## src/rtl/mcbsp_controller.sv

```systemverilog
// McBSP slave: oversamples the serial port in the a_clk domain, assembles received
// frames into dataset_read and serializes eight latched stream words back out.

module mcbsp_tx_lane #(
  parameter int DW = 32,
  parameter int WW = 32
) (
  input  logic          gclk,
  input  logic          grst_n,
  input  logic          latch,
  input  logic          tvalid,
  input  logic [DW-1:0] tdata,
  output logic [WW-1:0] word
);
  // An invalid lane at frame latch keeps retransmitting its previous word.
  always_ff @(posedge gclk or negedge grst_n) begin
    if (!grst_n)               word <= '0;
    else if (latch && tvalid)  word <= WW'(tdata);
  end
endmodule

module mcbsp_controller #(
  parameter int WORDS_PER_FRAME   = 8,
  parameter int BITS_PER_WORD     = 32,
  parameter int SAXIS_TDATA_WIDTH = 32
) (
  input  logic                                        a_clk,
  input  logic                                        a_resetn,
  input  logic                                        mcbsp_clk,
  input  logic                                        mcbsp_frame_start,
  input  logic                                        mcbsp_data_rx,
  input  logic                                        mcbsp_data_nrx,
  output logic                                        mcbsp_data_clkr,
  output logic                                        mcbsp_data_tx,
  output logic                                        mcbsp_data_fsx,
  output logic                                        mcbsp_data_frm,
  output logic                                        trigger,
  output logic [WORDS_PER_FRAME*BITS_PER_WORD-1:0]    dataset_read,
  input  logic [SAXIS_TDATA_WIDTH-1:0]                S_AXIS1_tdata,
  input  logic                                        S_AXIS1_tvalid,
  input  logic [SAXIS_TDATA_WIDTH-1:0]                S_AXIS2_tdata,
  input  logic                                        S_AXIS2_tvalid,
  input  logic [SAXIS_TDATA_WIDTH-1:0]                S_AXIS3_tdata,
  input  logic                                        S_AXIS3_tvalid,
  input  logic [SAXIS_TDATA_WIDTH-1:0]                S_AXIS4_tdata,
  input  logic                                        S_AXIS4_tvalid,
  input  logic [SAXIS_TDATA_WIDTH-1:0]                S_AXIS5_tdata,
  input  logic                                        S_AXIS5_tvalid,
  input  logic [SAXIS_TDATA_WIDTH-1:0]                S_AXIS6_tdata,
  input  logic                                        S_AXIS6_tvalid,
  input  logic [SAXIS_TDATA_WIDTH-1:0]                S_AXIS7_tdata,
  input  logic                                        S_AXIS7_tvalid,
  input  logic [SAXIS_TDATA_WIDTH-1:0]                S_AXIS8_tdata,
  input  logic                                        S_AXIS8_tvalid
);
  localparam int N      = WORDS_PER_FRAME * BITS_PER_WORD;
  localparam int CW     = $clog2(N + 1);
  localparam int IW     = (N > 1) ? $clog2(N) : 1;
  localparam int STAGES = 1;
  localparam logic [CW-1:0] N_LAST = CW'(N - 1);
  localparam logic [CW-1:0] N_END  = CW'(N);

  typedef enum logic {RX_IDLE, RX_SHIFT} rx_state_e;

  logic nrx_unused;
  assign nrx_unused = mcbsp_data_nrx;

  // 2-flop synchronizers plus one extra stage on the clock for edge detection
  logic [1:0] clk_sync, fs_sync, rx_sync;
  logic       clk_q;

  always_ff @(posedge a_clk or negedge a_resetn) begin
    if (!a_resetn) begin
      clk_sync <= '0;
      fs_sync  <= '0;
      rx_sync  <= '0;
      clk_q    <= 1'b0;
    end else begin
      clk_sync <= {clk_sync[0], mcbsp_clk};
      fs_sync  <= {fs_sync[0], mcbsp_frame_start};
      rx_sync  <= {rx_sync[0], mcbsp_data_rx};
      clk_q    <= clk_sync[1];
    end
  end

  logic clk_rise, clk_fall, frame_latch;
  assign clk_rise        = clk_sync[1] & ~clk_q;
  assign clk_fall        = ~clk_sync[1] & clk_q;
  assign frame_latch     = clk_fall & fs_sync[1];
  assign mcbsp_data_clkr = clk_sync[1];

  // Per-word transmit latches
  logic [7:0][SAXIS_TDATA_WIDTH-1:0]             s_tdata;
  logic [7:0]                                    s_tvalid;
  logic [WORDS_PER_FRAME-1:0][BITS_PER_WORD-1:0] tx_words;
  logic [N-1:0]                                  tx_frame;

  assign s_tdata  = {S_AXIS8_tdata, S_AXIS7_tdata, S_AXIS6_tdata, S_AXIS5_tdata,
                     S_AXIS4_tdata, S_AXIS3_tdata, S_AXIS2_tdata, S_AXIS1_tdata};
  assign s_tvalid = {S_AXIS8_tvalid, S_AXIS7_tvalid, S_AXIS6_tvalid, S_AXIS5_tvalid,
                     S_AXIS4_tvalid, S_AXIS3_tvalid, S_AXIS2_tvalid, S_AXIS1_tvalid};
  assign tx_frame = tx_words;

  for (genvar i = 0; i < WORDS_PER_FRAME; i++) begin : g_lane
    logic                         lane_vld;
    logic [SAXIS_TDATA_WIDTH-1:0] lane_dat;
    if (i < 8) begin : g_port
      assign lane_vld = s_tvalid[i];
      assign lane_dat = s_tdata[i];
    end else begin : g_tie
      assign lane_vld = 1'b0;
      assign lane_dat = '0;
    end
    mcbsp_tx_lane #(.DW(SAXIS_TDATA_WIDTH), .WW(BITS_PER_WORD)) u_lane (
      .gclk   (a_clk),
      .grst_n (a_resetn),
      .latch  (frame_latch),
      .tvalid (lane_vld),
      .tdata  (lane_dat),
      .word   (tx_words[i])
    );
  end

  // Receive: only frames opened by frame_start are collected; padding leaves it idle
  rx_state_e         rx_st, rx_nxt;
  logic [CW-1:0]     rx_cnt;
  logic [N-1:0]      shift_reg;
  logic              rx_store, frame_done;
  logic [STAGES:0]   vld_pipe;

  always_comb begin
    rx_nxt     = rx_st;
    rx_store   = 1'b0;
    frame_done = 1'b0;
    if (frame_latch) begin
      rx_nxt = RX_SHIFT;
    end else if (clk_fall && rx_st == RX_SHIFT) begin
      rx_store = 1'b1;
      if (rx_cnt == N_LAST) begin
        frame_done = 1'b1;
        rx_nxt     = RX_IDLE;
      end
    end
  end

  always_ff @(posedge a_clk or negedge a_resetn) begin
    if (!a_resetn) begin
      rx_st        <= RX_IDLE;
      rx_cnt       <= '0;
      shift_reg    <= '0;
      vld_pipe     <= '0;
      dataset_read <= '0;
    end else begin
      rx_st    <= rx_nxt;
      vld_pipe <= {vld_pipe[STAGES-1:0], frame_done};
      if (frame_latch) begin
        shift_reg[0] <= rx_sync[1];
        rx_cnt       <= CW'(1);
      end else if (rx_store) begin
        shift_reg[rx_cnt[IW-1:0]] <= rx_sync[1];
        rx_cnt                    <= rx_cnt + CW'(1);
      end
      if (vld_pipe[0]) dataset_read <= shift_reg;
    end
  end

  assign trigger = vld_pipe[STAGES];

  // Transmit: bit k goes out on the k-th rising edge after the latching fall
  logic [CW-1:0] tx_cnt;
  logic          tx_armed;

  always_ff @(posedge a_clk or negedge a_resetn) begin
    if (!a_resetn) begin
      tx_cnt         <= '0;
      tx_armed       <= 1'b0;
      mcbsp_data_tx  <= 1'b0;
      mcbsp_data_fsx <= 1'b0;
      mcbsp_data_frm <= 1'b0;
    end else if (frame_latch) begin
      tx_cnt   <= '0;
      tx_armed <= 1'b1;
    end else if (clk_rise) begin
      if (tx_armed && tx_cnt < N_END) begin
        mcbsp_data_tx  <= tx_frame[tx_cnt[IW-1:0]];
        mcbsp_data_fsx <= (tx_cnt == '0);
        mcbsp_data_frm <= 1'b1;
        tx_cnt         <= tx_cnt + CW'(1);
      end else begin
        mcbsp_data_tx  <= 1'b0;
        mcbsp_data_fsx <= 1'b0;
        mcbsp_data_frm <= 1'b0;
      end
    end
  end

endmodule

```

## config.mk

```make
export PLATFORM = asap7
export DESIGN_NAME = mcbsp_controller
export DESIGN_NICKNAME = d
export VERILOG_FILES = /design/src/rtl/mcbsp_controller.sv
export SDC_FILE = /design/constraint.sdc
export NUM_CORES = 1
export LEC_CHECK = 0
export ABC_AREA = 0
export BUFFER_PORTS_ARGS = -buffer_cell BUFx4_ASAP7_75t_R
export CAP_MARGIN = 20
export CORE_MARGIN = 1
export CORE_UTILIZATION = 24
export CORNER = BC
export CTS_CLUSTER_SIZE = 20
export DETAILED_ROUTE_END_ITERATION = 16
export SETUP_SLACK_MARGIN = 2.0
export SYNTH_ARGS = -nofsm -noshare
export SYNTH_HDL_FRONTEND = slang
export SYNTH_SLANG_ARGS = --single-unit
```

## constraint.sdc

```tcl
# times in ps, capacitances in fF
create_clock -name a_clk -period 250 [get_ports a_clk]
set_input_delay 50 -clock a_clk [delete_from_list [all_inputs] [get_ports a_clk]]
set_output_delay 50 -clock a_clk [all_outputs]
set_load 1 [all_outputs]
```

## asap7_excerpts/config.mk

```make
# Some lines of asap7/config.mk
# The design's config.mk overrides what is set with ?=.
export DONT_USE_CELLS          = *x1p*_ASAP7* *xp*_ASAP7*
export DONT_USE_CELLS          += SDF* ICG*
export IO_PLACER_H             ?= M4
export IO_PLACER_V             ?= M5
export MIN_ROUTING_LAYER       ?= M2
export MIN_CLK_ROUTING_LAYER   ?= M4
export MAX_ROUTING_LAYER       ?= M7
```

## asap7_excerpts/tech.lef

```lef
# Some lines of asap7/lef/asap7_tech_1x_201209.lef
LAYER M2
  TYPE ROUTING ;
  DIRECTION HORIZONTAL ;
  WIDTH 0.018 ;
  PITCH 0.045 0.036 ;
END M2
LAYER M3
  TYPE ROUTING ;
  DIRECTION VERTICAL ;
  PITCH 0.036 ;
  WIDTH 0.018 ;
END M3
LAYER M4
  TYPE ROUTING ;
  DIRECTION HORIZONTAL ;
  PITCH 0.048 ;
  WIDTH 0.024 ;
END M4
LAYER M5
  TYPE ROUTING ;
  DIRECTION VERTICAL ;
  PITCH 0.048 ;
  WIDTH 0.024 ;
END M5
LAYER M6
  TYPE ROUTING ;
  DIRECTION HORIZONTAL ;
  PITCH 0.064 ;
  WIDTH 0.032 ;
END M6
LAYER M7
  TYPE ROUTING ;
  DIRECTION VERTICAL ;
  PITCH 0.064 ;
  WIDTH 0.032 ;
  TYPE ROUTING ;
  DIRECTION VERTICAL ;
END M7
# Some lines of asap7/lef/asap7sc7p5t_28_R_1x_220121a.lef
SITE asap7sc7p5t
  CLASS CORE ;
  SIZE 0.054 BY 0.270 ;
END asap7sc7p5t
```

## asap7_excerpts/setRC.tcl

```tcl
# Some lines of asap7/setRC.tcl
# Resistance in kohm and capacitance in fF, per um of wire. Final timing uses extracted values instead.
set_layer_rc -layer M2 -resistance 4.62311E-02 -capacitance 1.84542E-01
set_layer_rc -layer M3 -resistance 3.63251E-02 -capacitance 1.53955E-01
set_layer_rc -layer M4 -resistance 2.03083E-02 -capacitance 1.89434E-01
set_layer_rc -layer M5 -resistance 1.93005E-02 -capacitance 1.71593E-01
set_layer_rc -layer M6 -resistance 1.18619E-02 -capacitance 1.76146E-01
set_layer_rc -layer M7 -resistance 1.25311E-02 -capacitance 1.47030E-01
set_wire_rc -signal -resistance 3.23151E-02 -capacitance 1.73323E-01
set_wire_rc -clock -resistance 5.13971E-02 -capacitance 1.44549E-01
```

## asap7_excerpts/cells.lib

```liberty
/* Parts of the Liberty data used for synthesis and timing (excerpt, values as in the source).
   Cells: for some kinds of gate, the type with the most instances after synthesis of run 1. It also
   covers part of the worst setup path after synthesis of run 1. Delay tables are given for some
   arcs of that path. The other tables are samples, cut to their first index points. All files have
   the units and conditions of the first. Everything else is left out. */
/* asap7/lib/NLDM/asap7sc7p5t_INVBUF_RVT_FF_nldm_220122.lib.gz */
library (asap7sc7p5t_INVBUF_RVT_FF_nldm_211120) {
  delay_model : table_lookup;
  capacitive_load_unit (1,ff);
  leakage_power_unit : "1pW";
  time_unit : "1ps";
  voltage_unit : "1V";
  input_threshold_pct_fall : 50;
  input_threshold_pct_rise : 50;
  nom_temperature : 0;
  nom_voltage : 0.77;
  output_threshold_pct_fall : 50;
  output_threshold_pct_rise : 50;
  slew_lower_threshold_pct_fall : 10;
  slew_lower_threshold_pct_rise : 10;
  slew_upper_threshold_pct_fall : 90;
  slew_upper_threshold_pct_rise : 90;
  operating_conditions (PVT_0P77V_0C) {
    process : 1;
    temperature : 0;
    voltage : 0.77;
  }
  lu_table_template (delay_template_7x7_x1) {
    variable_1 : input_net_transition;
    variable_2 : total_output_net_capacitance;
  }
  cell (BUFx12f_ASAP7_75t_R) {
    area : 0.26244;
    pin (Y) {
      direction : output;
      function : "A";
      timing () {
        related_pin : "A";
        timing_sense : positive_unate;
        timing_type : combinational;
        cell_fall (delay_template_7x7_x1) {
          index_1 ("5, 10, 20, 40, 80, 160, 320");
          index_2 ("5.76, 11.52, 23.04, 46.08, 92.16, 184.32, 368.64");
          values ( \
            "12.252, 13.9989, 16.9135, 22.1278, 31.9075, 51.2091, 89.6831", \
            "13.8548, 15.603, 18.5397, 23.7199, 33.5404, 52.8436, 91.3182", \
            "16.8647, 18.6264, 21.5805, 26.7748, 36.5894, 55.8234, 94.3049", \
            "21.2243, 23.0763, 26.1282, 31.413, 41.3017, 60.529, 99.0054", \
            "27.3667, 29.3252, 32.5475, 37.9913, 47.9343, 67.343, 105.668", \
            "35.987, 38.1467, 41.6004, 47.2449, 57.2506, 76.5994, 115.15", \
            "48.4865, 50.9096, 54.6943, 60.816, 71.0482, 90.4158, 128.824" \
          );
        }
      }
    }
    pin (A) {
      direction : input;
      capacitance : 2.60175;
    }
  }
}
/* asap7/lib/NLDM/asap7sc7p5t_OA_RVT_FF_nldm_211120.lib.gz */
library (asap7sc7p5t_OA_RVT_FF_nldm_211120) {
  cell (OA21x2_ASAP7_75t_R) {
    area : 0.10206;
    leakage_power () {
      value : 118.393;
    }
    pin (Y) {
      direction : output;
      function : "(A1 * B) + (A2 * B)";
    }
    pin (A1) {
      direction : input;
      capacitance : 0.618357;
    }
    pin (A2) {
      direction : input;
      capacitance : 0.64849;
    }
    pin (B) {
      direction : input;
      capacitance : 0.636321;
    }
  }
}
/* asap7/lib/NLDM/asap7sc7p5t_SIMPLE_RVT_FF_nldm_211120.lib.gz */
library (asap7sc7p5t_SIMPLE_RVT_FF_nldm_250407) {
  lu_table_template (delay_template_7x7) {
    variable_1 : input_net_transition;
    variable_2 : total_output_net_capacitance;
  }
  cell (NAND2x1_ASAP7_75t_R) {
    area : 0.08748;
    cell_leakage_power : 73.0228;
    leakage_power () {
      value : 73.0228;
    }
    pin (Y) {
      direction : output;
      function : "(!A) + (!B)";
    }
    pin (A) {
      direction : input;
      capacitance : 1.07898;
    }
    pin (B) {
      direction : input;
      capacitance : 1.08055;
    }
  }
  cell (NOR2x1_ASAP7_75t_R) {
    area : 0.08748;
    cell_leakage_power : 45.8729;
    leakage_power () {
      value : 45.8729;
    }
    pin (Y) {
      direction : output;
      function : "(!A * !B)";
    }
    pin (A) {
      direction : input;
      capacitance : 1.08944;
    }
    pin (B) {
      direction : input;
      capacitance : 1.10419;
    }
  }
  cell (OR3x1_ASAP7_75t_R) {
    area : 0.08748;
    pin (Y) {
      direction : output;
      function : "(A) + (B) + (C)";
      timing () {
        related_pin : "B";
        timing_sense : positive_unate;
        timing_type : combinational;
        cell_fall (delay_template_7x7) {
          index_1 ("5, 10, 20, 40, 80, 160, 320");
          index_2 ("0.72, 1.44, 2.88, 5.76, 11.52, 23.04, 46.08");
          values ( \
            "19.2169, 21.7814, 26.0397, 33.4254, 47.1044, 73.8192, 127.044", \
            "20.2748, 22.8326, 27.0857, 34.4821, 48.1633, 74.8882, 128.115", \
            "22.4748, 25.0305, 29.2927, 36.6892, 50.3726, 77.0935, 130.352", \
            "25.9875, 28.6273, 33.0291, 40.5594, 54.3197, 81.0686, 134.302", \
            "31.447, 34.216, 38.7115, 46.3394, 60.2711, 87.1582, 140.417", \
            "40.3625, 43.3191, 47.9924, 55.8124, 69.782, 96.7108, 150.181", \
            "54.7927, 58.0733, 63.2417, 71.4313, 85.6963, 112.686, 165.906" \
          );
        }
      }
    }
    pin (A) {
      direction : input;
      capacitance : 0.653695;
    }
    pin (B) {
      direction : input;
      capacitance : 0.613187;
    }
    pin (C) {
      direction : input;
      capacitance : 0.646268;
    }
  }
}
/* asap7/lib/NLDM/asap7sc7p5t_SEQ_RVT_FF_nldm_220123.lib */
library (asap7sc7p5t_SEQ_RVT_FF_nldm_220123) {
  power_lut_template (passive_power_template_7x1) {
    variable_1 : input_transition_time;
  }
  cell (DFFASRHQNx1_ASAP7_75t_R) {
    area : 0.37908;
    leakage_power () {
      value : 190.671;
    }
    pin (QN) {
      direction : output;
      function : "IQN";
    }
    pin (CLK) {
      direction : input;
      capacitance : 0.503152;
      internal_power () {
        when : "(!D * !RESETN * !SETN * !QN)";
        rise_power (passive_power_template_7x1) {
          index_1 ("5, 10");
          values ( \
            "0.3345, 0.32966" \
          );
        }
      }
    }
    pin (D) {
      direction : input;
      capacitance : 0.623429;
    }
    pin (RESETN) {
      direction : input;
      capacitance : 0.802909;
    }
    pin (SETN) {
      direction : input;
      capacitance : 1.16446;
    }
    ff (IQN,IQNN) {
      clear : "!SETN";
      clocked_on : "CLK";
      next_state : "!D";
      preset : "!RESETN";
    }
  }
}
```

Cells and area after synthesis of run 1, for the excerpt's cell types
{"cell_type": "DFFASRHQNx1", "n": 800, "total_area_um2": 303.264}
{"cell_type": "OA21x2", "n": 528, "total_area_um2": 53.888}
{"cell_type": "NOR2x1", "n": 504, "total_area_um2": 44.090}
{"cell_type": "NAND2x1", "n": 354, "total_area_um2": 30.968}
{"cell_type": "OR3x1", "n": 29, "total_area_um2": 2.537}
{"cell_type": "BUFx12f", "n": 4, "total_area_um2": 1.050}
{"cell_type": "other types (27)", "n": 1508, "total_area_um2": 119.746}
{"cell_type": "all cells", "n": 3727, "total_area_um2": 555.542}

Slew, load and delay along the worst setup path after synthesis of run 1
Ideal clock, no wire load.
{"block": "synth_path_start", "kind": "register to register", "launch_clock_arrival_ps": 0.0}
{"cell_type": "DFFASRHQNx1", "pins": "CLK->QN", "edges": "rise->fall", "input_slew_ps": 0.0, "load_cap_fF": 1.33, "cell_delay_ps": 38.3}
{"cell_type": "BUFx6f", "pins": "A->Y", "edges": "fall->fall", "input_slew_ps": 18.3, "load_cap_fF": 10.32, "cell_delay_ps": 19.7}
{"cell_type": "BUFx12f", "pins": "A->Y", "edges": "fall->fall", "input_slew_ps": 12.4, "load_cap_fF": 13.46, "cell_delay_ps": 16.8}
{"cell_type": "BUFx12f", "pins": "A->Y", "edges": "fall->fall", "input_slew_ps": 10.4, "load_cap_fF": 6.36, "cell_delay_ps": 14.2}
{"cell_type": "BUFx3", "pins": "A->Y", "edges": "fall->fall", "input_slew_ps": 6.8, "load_cap_fF": 5.79, "cell_delay_ps": 17.1}
{"cell_type": "OR3x1", "pins": "B->Y", "edges": "fall->fall", "input_slew_ps": 12.8, "load_cap_fF": 2.90, "cell_delay_ps": 27.8}
{"cell_type": "OR3x1", "pins": "C->Y", "edges": "fall->fall", "input_slew_ps": 19.2, "load_cap_fF": 2.90, "cell_delay_ps": 29.1}
{"cell_type": "OR3x1", "pins": "C->Y", "edges": "fall->fall", "input_slew_ps": 19.1, "load_cap_fF": 3.40, "cell_delay_ps": 30.3}
{"cell_type": "XOR2x2", "pins": "B->Y", "edges": "fall->rise", "input_slew_ps": 21.9, "load_cap_fF": 0.58, "cell_delay_ps": 27.2}
{"cell_type": "AND2x2", "pins": "B->Y", "edges": "rise->rise", "input_slew_ps": 6.7, "load_cap_fF": 0.62, "cell_delay_ps": 13.6}
{"block": "synth_path_end", "arrival_ps": 234.1, "required_time_ps": 235.4, "setup_slack_ps": 1.3}

==> flow_summary.json, run 1 <==
{
  "yosys.cell_types.count": 33,
  "total_power_mw": 11.5,
  "synth.area.top_cells": "DFFASRHQNx1, OA21x2, NOR2x1, NAND2x1, AO21x1",
  "post-synth-top-area-fraction": 0.546,
  "netlist.top_cell.by_area": "DFFASRHQNx1",
  "start_util": 0.242,
  "power.share.combinational": 0.275,
  "io_buffer_count": 529,
  "layout_worst_path_cycle_share": 1.09,
  "synthToLayoutAreaGrowth_pct": 32.3,
  "die_h_um": 50.1,
  "finalWirelength_um": 17200,
  "synth.yosys.seq_area_share": 0.546,
  "ys_ff_latch": 800,
  "clock_tree_from_tritoncts": "done",
  "worst_skew_pair.late_latency_ps": 77,
  "timing.rr.start": "tx_cnt[0]",
  "routedWlPerCell_um": 2.78,
  "finalWorstSetupSlack_ps": -22.4,
  "p_switching_mw": 3.70,
  "die_area_um2": 2510,
  "number_of_placed_instances_with_taps_included": 5433,
  "fp-row-count": 177,
  "cell_repeated_most_along_the_worst_path": "BUFx6f",
  "drt-pass1-iter-count": 4,
  "sequential_share_of_power": 0.343,
  "pwr-share-clk": 0.382,
  "hold_depth": 4,
  "reg_to_reg_end": "mcbsp_data_tx",
  "ff2ff_setup_slack_ps": -22,
  "internal-power_mw": 7.82,
  "worst_slew_margin_rel": 0.545,
  "via_per_inst": 6.97,
  "gp_congestion": 0.581,
  "grt_setup_unrepaired": "yes",
  "clock-skew-final_ps": 10.2,
  "slew_violations": 0,
  "timing.hold.worst.class": "in2reg",
  "cp_cell_sequence": "BUFx6f > BUFx6f > AND2x2 > AO21x1 > AO222x2 > AOI211x1 > OA21x2 > OR4x1 > AND4x1 > OR3x1",
  "finish.net_count": 6013,
  "slowest_cell_on_the_critical_path": "DFFASRHQNx1",
  "finalSetupViolCount": 1,
  "clock_tree.root_cell": "BUFx16f",
  "outcome": "finished, violations left",
  "min_from": "S_AXIS2_tdata[27]",
  "worstSetupStartpointType": "flip-flop",
  "crit_type": "reg2reg",
  "drc_errors": 0,
  "cp.arrival_ps": 338,
  "grt_pass1_wl_um": 24400,
  "p_per_area_nw_per_um2": 15700,
  "synthArstFlopShare": 1.00,
  "dr_wl_m4_um": 2190,
  "cts_buffers": 47,
  "worst_ir_drop_vdd_uv": 8350,
  "synth_top_flop_cell": "DFFASRHQNx1",
  "worstPathMaxFanout": 33,
  "rr_worst_depth": 10,
  "wl_m2_um": 6620,
  "ctsLongestPathBuffers": 3,
  "postSynthAreaPerCell_um2": 0.149,
  "antennaDiodeCount": 0,
  "first_global_vias": 37100,
  "ioPinCount": 531,
  "fmax_mhz": 3670,
  "place.detailed.hpwl_um": 12400,
  "hold-path-endpoint": "g_lane[1].u_lane.word[27]",
  "placeableCoreArea_um2": 2300,
  "worst_ep_required_time_ps": 315,
  "finalCoreUtilization": 0.320,
  "most-common-layout-cells": "DFFASRHQNx1, TIEHIx1, BUFx2, OA21x2, BUFx4",
  "initialDrtViolationCount": 1229,
  "end_kind": "flip-flop",
  "period_minus_slack_ps": 272,
  "netSwitchingFraction": 0.321,
  "globalRouteOverflowTotal": 0,
  "violated_checks": "negative setup slack",
  "clk_pin_slew_worst_paths_ps": 13,
  "fin_cells": 6202,
  "m3RoutedLength_um": 8030,
  "synth.cell_area_um2": 556,
  "clock_sink_count": 800,
  "vias": 43300,
  "die_w_um": 50.1,
  "maxCapViolations": 0,
  "finalHoldViolations": 0,
  "critical_path.max_stage_delay_ps": 46,
  "groute.usage.overall": 0.0795,
  "grt_start_max_net_pins": 72,
  "place_worst_setup_slack_ps": -19.1,
  "tightestPinTransition_ps": 146,
  "synthCells": 3727,
  "power.leakage_nw": 400,
  "cts_htree_levels": 2,
  "ys.warnings.count": 1,
  "drt.antenna.violating_nets": 0,
  "layout-drive-gt1-share": 0.389
}
-- worst max path at each step --
stage,from,end,slack [ps],depth (start not counted)
finish,tx_cnt[0],mcbsp_data_tx,-22,10
global route,tx_cnt[0],mcbsp_data_tx,-26,11
CTS,tx_cnt[0],mcbsp_data_tx,-17,10
detailed placement,tx_cnt[0],mcbsp_data_tx,-19,10
global placement,tx_cnt[0],mcbsp_data_tx,-21,10
floorplan,tx_cnt[0],tx_cnt[6],3,9
-- per-layer routing --
| layer | up-vias | GRT usage | part of all wire |
|---|---|---|---|
| M7 | - | 0 | 0 |
| M5 | 2 | 0.0133 | 0.023 |
| M6 | 0 | 0 | 0 |
| M4 | 292 | 0.0220 | 0.13 |
| M3 | 3250 | 0.154 | 0.47 |
| M2 | 24400 | 0.201 | 0.38 |
| M1 | 15300 | - | - |
-- per-stage QoR --
| step | cell area [um^2] | setup TNS, ps | hold WS, ps |
|---|---|---|---|
| 5_1_grt | 735 | -26.3 | 6.70 |
| 6_report | 735 | -22.4 | 16.3 |
| 3_3_place_gp | 659 | -21.4 | 31.7 |
| 3_5_place_dp | 659 | -46.6 | 31.9 |
| 2_1_floorplan | 590 | 0 | 30.8 |
| 4_1_cts | 733 | -17.4 | 0.0685 |
-- power groups by stage --
stage	Clock [mW]	Sequential, mW	Combinational (mW)
final	4.41	3.96	3.17
after global routing	4.59	3.97	3.29
after CTS	4.45	3.96	3.12
after detailed placement	0	4.02	2.78
after global placement	0	4.03	2.77
after floorplan	0	3.96	2.03
-- synth_stat cells (all sizes together) (7+ instances only) --
| cell | instances |
|---|---|
| NOR2 | 504 |
| OA211 | 64 |
| OAI21 | 23 |
| OR2 | 29 |
| OR3 | 29 |
| AND4 | 7 |
| OA21 | 528 |
| INV | 343 |
| BUF | 268 |
| AO21 | 315 |
| NAND2 | 354 |
| AND2 | 96 |
| AND3 | 301 |
| DFFASRHQN | 800 |
| AO221 | 22 |
| OR4 | 8 |
-- cell families after synthesis --
| family | count (synthesis) | share of synthesized area |
|---|---|---|
| other | 1 | 0.0000787 |
| flip-flops | 800 | 0.546 |
| buffers and inverters | 611 | 0.0643 |
| AND/OR/NAND/NOR | 1335 | 0.211 |
| AO/OA/AOI/OAI | 974 | 0.177 |
| XOR/XNOR | 6 | 0.00173 |
-- worst max-delay path: cells and delay by family (launching register included) --
kind                   cells  cell delay, ps
DFF                        1              46
AOI/OAI and AO/OA          4              79
and+or+nand+nor            4              73
buffers and inverters      2              43
-- final cells by class --
class | count | area, um^2
repair buffers | 1436 | 129
tie cells | 800 | 35.0
clock buffers | 58 | 21.5
well taps | 443 | 12.9
flip-flops and latches | 800 | 303
clock inverters | 7 | 1.37
multi-input cells | 2315 | 217
inverters | 343 | 15.1
fillers | 9922 | 1560
-- repair_timing --
item                                   CTS  global route
setup endpoints to repair               47           164
setup buffers                            0            10
hold buffers                           693             0
endpoints found under the hold margin  313             0
gates resized for setup                  7            14
pin swaps                                1             8
gates cloned                             0             1
Note: power is estimated with default switching activity, not from simulation.
==> run 2, diff against run 1 <==
Settings changed: CORE_UTILIZATION 24 to 54, CTS_BUF_LIST from default to BUFx4_ASAP7_75t_R BUFx8_ASAP7_75t_R, PLACE_DENSITY from default to 0.79.
==> flow_summary.json, run 2 (synthesis gave the netlist of run 1 again) <==
{
  "outcome": "finished, violations left",
  "violated_checks": "negative setup slack",
  "critical_path_cell_count": 11,
  "initialDrtViolationCount": 1426,
  "drc_errors": 0,
  "ff2ff_setup_slack_ps": -18,
  "grt_start_max_net_pins": 65,
  "maxCapViolations": 0,
  "die_w_um": 34.1,
  "fin_cells": 5851,
  "period_minus_slack_ps": 268,
  "worstSetupStartpointType": "flip-flop",
  "place.detailed.hpwl_um": 10000,
  "timing.rr.start": "tx_cnt[0]",
  "m2_usage": 0.349,
  "end_kind": "flip-flop",
  "worst_ep_required_time_ps": 309,
  "gr-max-usage-layer": "M2",
  "place_worst_setup_slack_ps": -11.6,
  "rr_worst_depth": 11,
  "grtUsagem3": 0.317,
  "timing.critical_path.buf_inv": 3,
  "most-common-layout-cells": "DFFASRHQNx1, TIEHIx1, BUFx4, OA21x2, NOR2x1",
  "hold_depth": 3,
  "finalSetupViolCount": 1,
  "slowest_cell_on_the_critical_path": "DFFASRHQNx1",
  "number_of_placed_instances_with_taps_included": 5261,
  "routedWlPerCell_um": 2.57,
  "p_per_area_nw_per_um2": 15500,
  "clock-skew-final_ps": 6.97,
  "cp.arrival_ps": 327,
  "grt_setup_unrepaired": "yes",
  "clock_tree.root_cell": "BUFx8",
  "placeableCoreArea_um2": 1020,
  "cp_top_delay_family": "compound AO/OA/AOI/OAI gates",
  "gr-usage-m4": 0.0526,
  "synthToLayoutAreaGrowth_pct": 27.8,
  "first_global_vias": 37800,
  "finish.net_count": 5755,
  "fmax_mhz": 3730,
  "hold-path-endpoint": "g_lane[2].u_lane.word[30]",
  "start_util": 0.545,
  "via_per_inst": 7.26,
  "clk_pin_slew_worst_paths_ps": 12,
  "drt-pass1-iter-count": 5,
  "min_from": "S_AXIS3_tdata[30]",
  "slew_violations": 0,
  "vias": 42500,
  "finalWorstSetupSlack_ps": -18.3,
  "worstPathMaxFanout": 7,
  "gp_congestion": 0.583,
  "power.leakage_nw": 382,
  "layout_worst_path_cycle_share": 1.07,
  "cp_cell_sequence": "BUFx6f > BUFx12f > BUFx12f > AND2x4 > AO21x1 > AOI221x1 > AO221x1 > OA21x2 > AO221x1 > AND4x1 > OR3x1",
  "fillCellCount": 4713,
  "clock_tree_from_tritoncts": "done",
  "fp-row-count": 118,
  "grt_pass1_wl_um": 22200,
  "crit_type": "reg2reg",
  "cts_buffers": 91,
  "worst_skew_pair.late_latency_ps": 76,
  "finalHoldViolations": 0,
  "ctsLongestPathBuffers": 3,
  "groute.usage.overall": 0.153,
  "finalCoreUtilization": 0.696,
  "worst_slew_margin_rel": 0.415,
  "ioPinCount": 531,
  "tightestPinTransition_ps": 187,
  "drt.antenna.violating_nets": 0,
  "die_h_um": 34.1,
  "clock_sink_count": 800,
  "antennaDiodeCount": 0,
  "globalRouteOverflowTotal": 0,
  "layout-drive-gt1-share": 0.368,
  "finalWirelength_um": 15000,
  "io_buffer_count": 529,
  "worst_ir_drop_vdd_uv": 6160,
  "cts_htree_levels": 3,
  "die_area_um2": 1160,
  "timing.hold.worst.class": "in2reg",
  "reg_to_reg_end": "mcbsp_data_tx",
  "critical_path.max_stage_delay_ps": 46
}
run 2: cell count changes in the layout (fill, tap and decap cells not counted), sizes merged:
cell,previous run,this run
BUF,1494,1276
CKINVDC,2,0
INV,348,364
run 2: stage by stage:
| step | total power, mW | setup TNS [ps] | cell area, um^2 | hold slack [ps] |
|---|---|---|---|---|
| global route | 11.3 | -20.8 | 710 | 0.109 |
| global placement | 6.63 | -350 | 652 | 31.1 |
| finish | 11.0 | -18.3 | 710 | 5.85 |
| floorplan | 5.98 | 0 | 590 | 30.8 |
| detailed placement | 6.65 | -753 | 652 | 31.2 |
| CTS | 10.9 | -1484 | 708 | 0.0249 |
run 2: worst max path at each step:
stage                          endpoint         from  slack (ps)
after global routing      mcbsp_data_tx    tx_cnt[0]         -21
after floorplan               tx_cnt[6]    tx_cnt[0]           3
after global placement    mcbsp_data_tx    tx_cnt[0]         -12
after detailed placement  mcbsp_data_tx    tx_cnt[1]         -12
final                     mcbsp_data_tx    tx_cnt[0]         -18
after CTS                 shift_reg[92]  clk_sync[1]         -14
run 2: routing by layer:
metal	wire length, um	part of all wire	vias to the layer above
M7	9	0.00060	-
M6	18	0.0012	7
M5	479	0.032	19
M4	2460	0.16	502
M3	7570	0.50	4050
M2	4500	0.30	23000
M1	-	-	14800
run 2: where the power goes:
part	total (mW)	internal, mW	switching, mW
Combinational	2.93	1.42	1.51
Clock	4.12	2.35	1.77
Sequential	3.97	3.64	0.333
run 2: final cells by class:
type                       instances  area [um^2]  area share
clock buffer                     142         22.9      0.0323
clock inverter                    21         1.37     0.00193
inverter                         343         15.1      0.0213
multi-input combinational       2315          218       0.307
sequential                       800          303       0.427
tap                              296         8.63      0.0122
tie                              800         35.0      0.0493
timing repair buffer            1134          106       0.149
run 2: worst min-delay path, cell delays in order:
cell and delay, ps:
BUFx2 11, BUFx4 17, AO21x1 15
run 2: what timing repair did:
item,in CTS,in global routing
gates resized for setup,14,39
endpoints found under the setup margin,176,189
gates cloned,2,2
setup buffers,6,4
hold endpoints to repair,285,0
hold buffers,414,0
pin swaps,0,12
==> run 3, diff against run 2 <==
Settings changed: PLACE_DENSITY 0.79 to 0.86.
==> flow_summary.json, run 3 (synthesis gave the netlist of run 1 again) <==
{
  "clock-skew-final_ps": 5.90,
  "worstPathMaxFanout": 16,
  "io_buffer_count": 529,
  "p_per_area_nw_per_um2": 15400,
  "tightestPinTransition_ps": 318,
  "cts_htree_levels": 3,
  "placed_cell_area_um2": 649,
  "place_worst_setup_slack_ps": -12.0,
  "groute.usage.overall": 0.156,
  "worst_slew_margin_rel": 0.00764,
  "layout_worst_path_cycle_share": 1.11,
  "cts_buffers": 90,
  "cell_repeated_most_along_the_worst_path": "AO221x1",
  "layout-drive-gt1-share": 0.364,
  "finish.net_count": 5726,
  "die_h_um": 34.1,
  "number_of_placed_instances_with_taps_included": 5238,
  "ioPinCount": 531,
  "worstSetupStartpointType": "flip-flop",
  "drc_errors": 0,
  "grt_start_max_net_pins": 118,
  "worst_skew_pair.late_latency_ps": 76,
  "final_area_um2": 706,
  "antennaDiodeCount": 0,
  "timing.rr.start": "tx_cnt[0]",
  "clock_tree.root_cell": "BUFx8",
  "end_kind": "flip-flop",
  "clock_tree_from_tritoncts": "done",
  "first_global_vias": 38300,
  "finalWorstSetupSlack_ps": -27.0,
  "maxCapViolations": 0,
  "gp_congestion": 0.586,
  "power.leakage_nw": 378,
  "fmax_mhz": 3610,
  "period_minus_slack_ps": 277,
  "min_from": "mcbsp_data_rx",
  "slew_violations": 0,
  "startpoint": "tx_cnt[0]",
  "grt_setup_unrepaired": "yes",
  "cp_cell_sequence": "BUFx6f > BUFx12f > AND2x2 > AO21x1 > AOI221x1 > AO221x1 > OA21x2 > AO221x1 > AND4x1 > OR3x1",
  "synthToLayoutAreaGrowth_pct": 27.1,
  "initialDrtViolationCount": 1456,
  "hold_ws_ps": 5.46,
  "place.detailed.hpwl_um": 9930,
  "drt-pass1-iter-count": 4,
  "routedWlPerCell_um": 2.64,
  "fp-row-count": 118,
  "finalHoldViolations": 0,
  "clk_pin_slew_worst_paths_ps": 12,
  "total_power_mw": 10.9,
  "most-common-layout-cells": "DFFASRHQNx1, TIEHIx1, BUFx4, OA21x2, NOR2x1",
  "globalRouteOverflowTotal": 0,
  "vias": 43000,
  "cp.arrival_ps": 335,
  "grt_pass1_wl_um": 22700,
  "die_w_um": 34.1,
  "worst_ir_drop_vdd_uv": 7580,
  "start_util": 0.545,
  "clock_sink_count": 800,
  "placeableCoreArea_um2": 1020,
  "outcome": "finished, violations left",
  "crit_type": "reg2reg",
  "timing.hold.worst.class": "in2reg",
  "worst_ep_required_time_ps": 308,
  "finalSetupViolCount": 1,
  "violated_checks": "negative setup slack",
  "ctsLongestPathBuffers": 3,
  "die_area_um2": 1160,
  "finalWirelength_um": 15400,
  "fin_cells": 5814,
  "slowest_cell_on_the_critical_path": "DFFASRHQNx1",
  "drt.antenna.violating_nets": 0,
  "critical_path.max_stage_delay_ps": 49,
  "via_per_inst": 7.39
}
run 3: final cells by class:
cell class / count / area (um^2)
clock inverters: 22 / 1.85
fillers: 4251 / 314
inverters: 343 / 15.1
well taps: 296 / 8.63
clock buffers: 132 / 21.3
tie cells: 800 / 35.0
multi-input cells: 2315 / 218
repair buffers: 1106 / 103
flip-flops and latches: 800 / 303
run 3: worst paths after layout:
| path | endpoint | slack (ps) | cells past startpoint |
|---|---|---|---|
| setup / recovery | mcbsp_data_tx | -27 | 10 |
| hold / removal | rx_sync[0] | 5 | 3 |
| setup reg to reg | mcbsp_data_tx | -27 | 10 |
| hold reg to reg | rx_sync[1] | 30 | 1 |
| max in group asynchronous | dataset_read[90] | 151 | 3 |
| min in group asynchronous | g_lane[0].u_lane.word[7] | 10 | 3 |
run 3: repair_timing:
item / in CTS / in global routing
endpoints found under the hold margin: 263 / 2
setup buffers: 4 / 1
pin swaps: 1 / 5
resized for setup: 29 / 31
gates cloned: 3 / 0
hold buffers: 412 / 2
setup endpoints to repair: 190 / 268
run 3: power by group:
group / internal, mW / switching (mW)
registers: 3.64 / 0.357
clock network: 2.20 / 1.77
logic: 1.39 / 1.52
run 3: per-stage QoR:
stage | setup TNS [ps] | utilization
6_report | -27.0 | 0.692
5_1_grt | -22.3 | 0.692
4_1_cts | -1695 | 0.690
3_5_place_dp | -796 | 0.636
3_3_place_gp | -510 | 0.636
2_1_floorplan | 0 | -
run 3: per-layer routing:
layer / track usage / wire length [um]
M3: 0.337 / 7990
M7: 0.000768 / 8
M2: 0.338 / 4190
M4: 0.0508 / 2600
M6: 0.000160 / 10
M5: 0.0377 / 567
run 3: critical path, delay by kind of cell (launching register included):
| kind | cells | cell delay, ps |
|---|---|---|
| buffers and inverters | 2 | 43 |
| flip-flops | 1 | 49 |
| AND/OR/NAND/NOR | 3 | 54 |
| AO/OA/AOI/OAI | 5 | 97 |
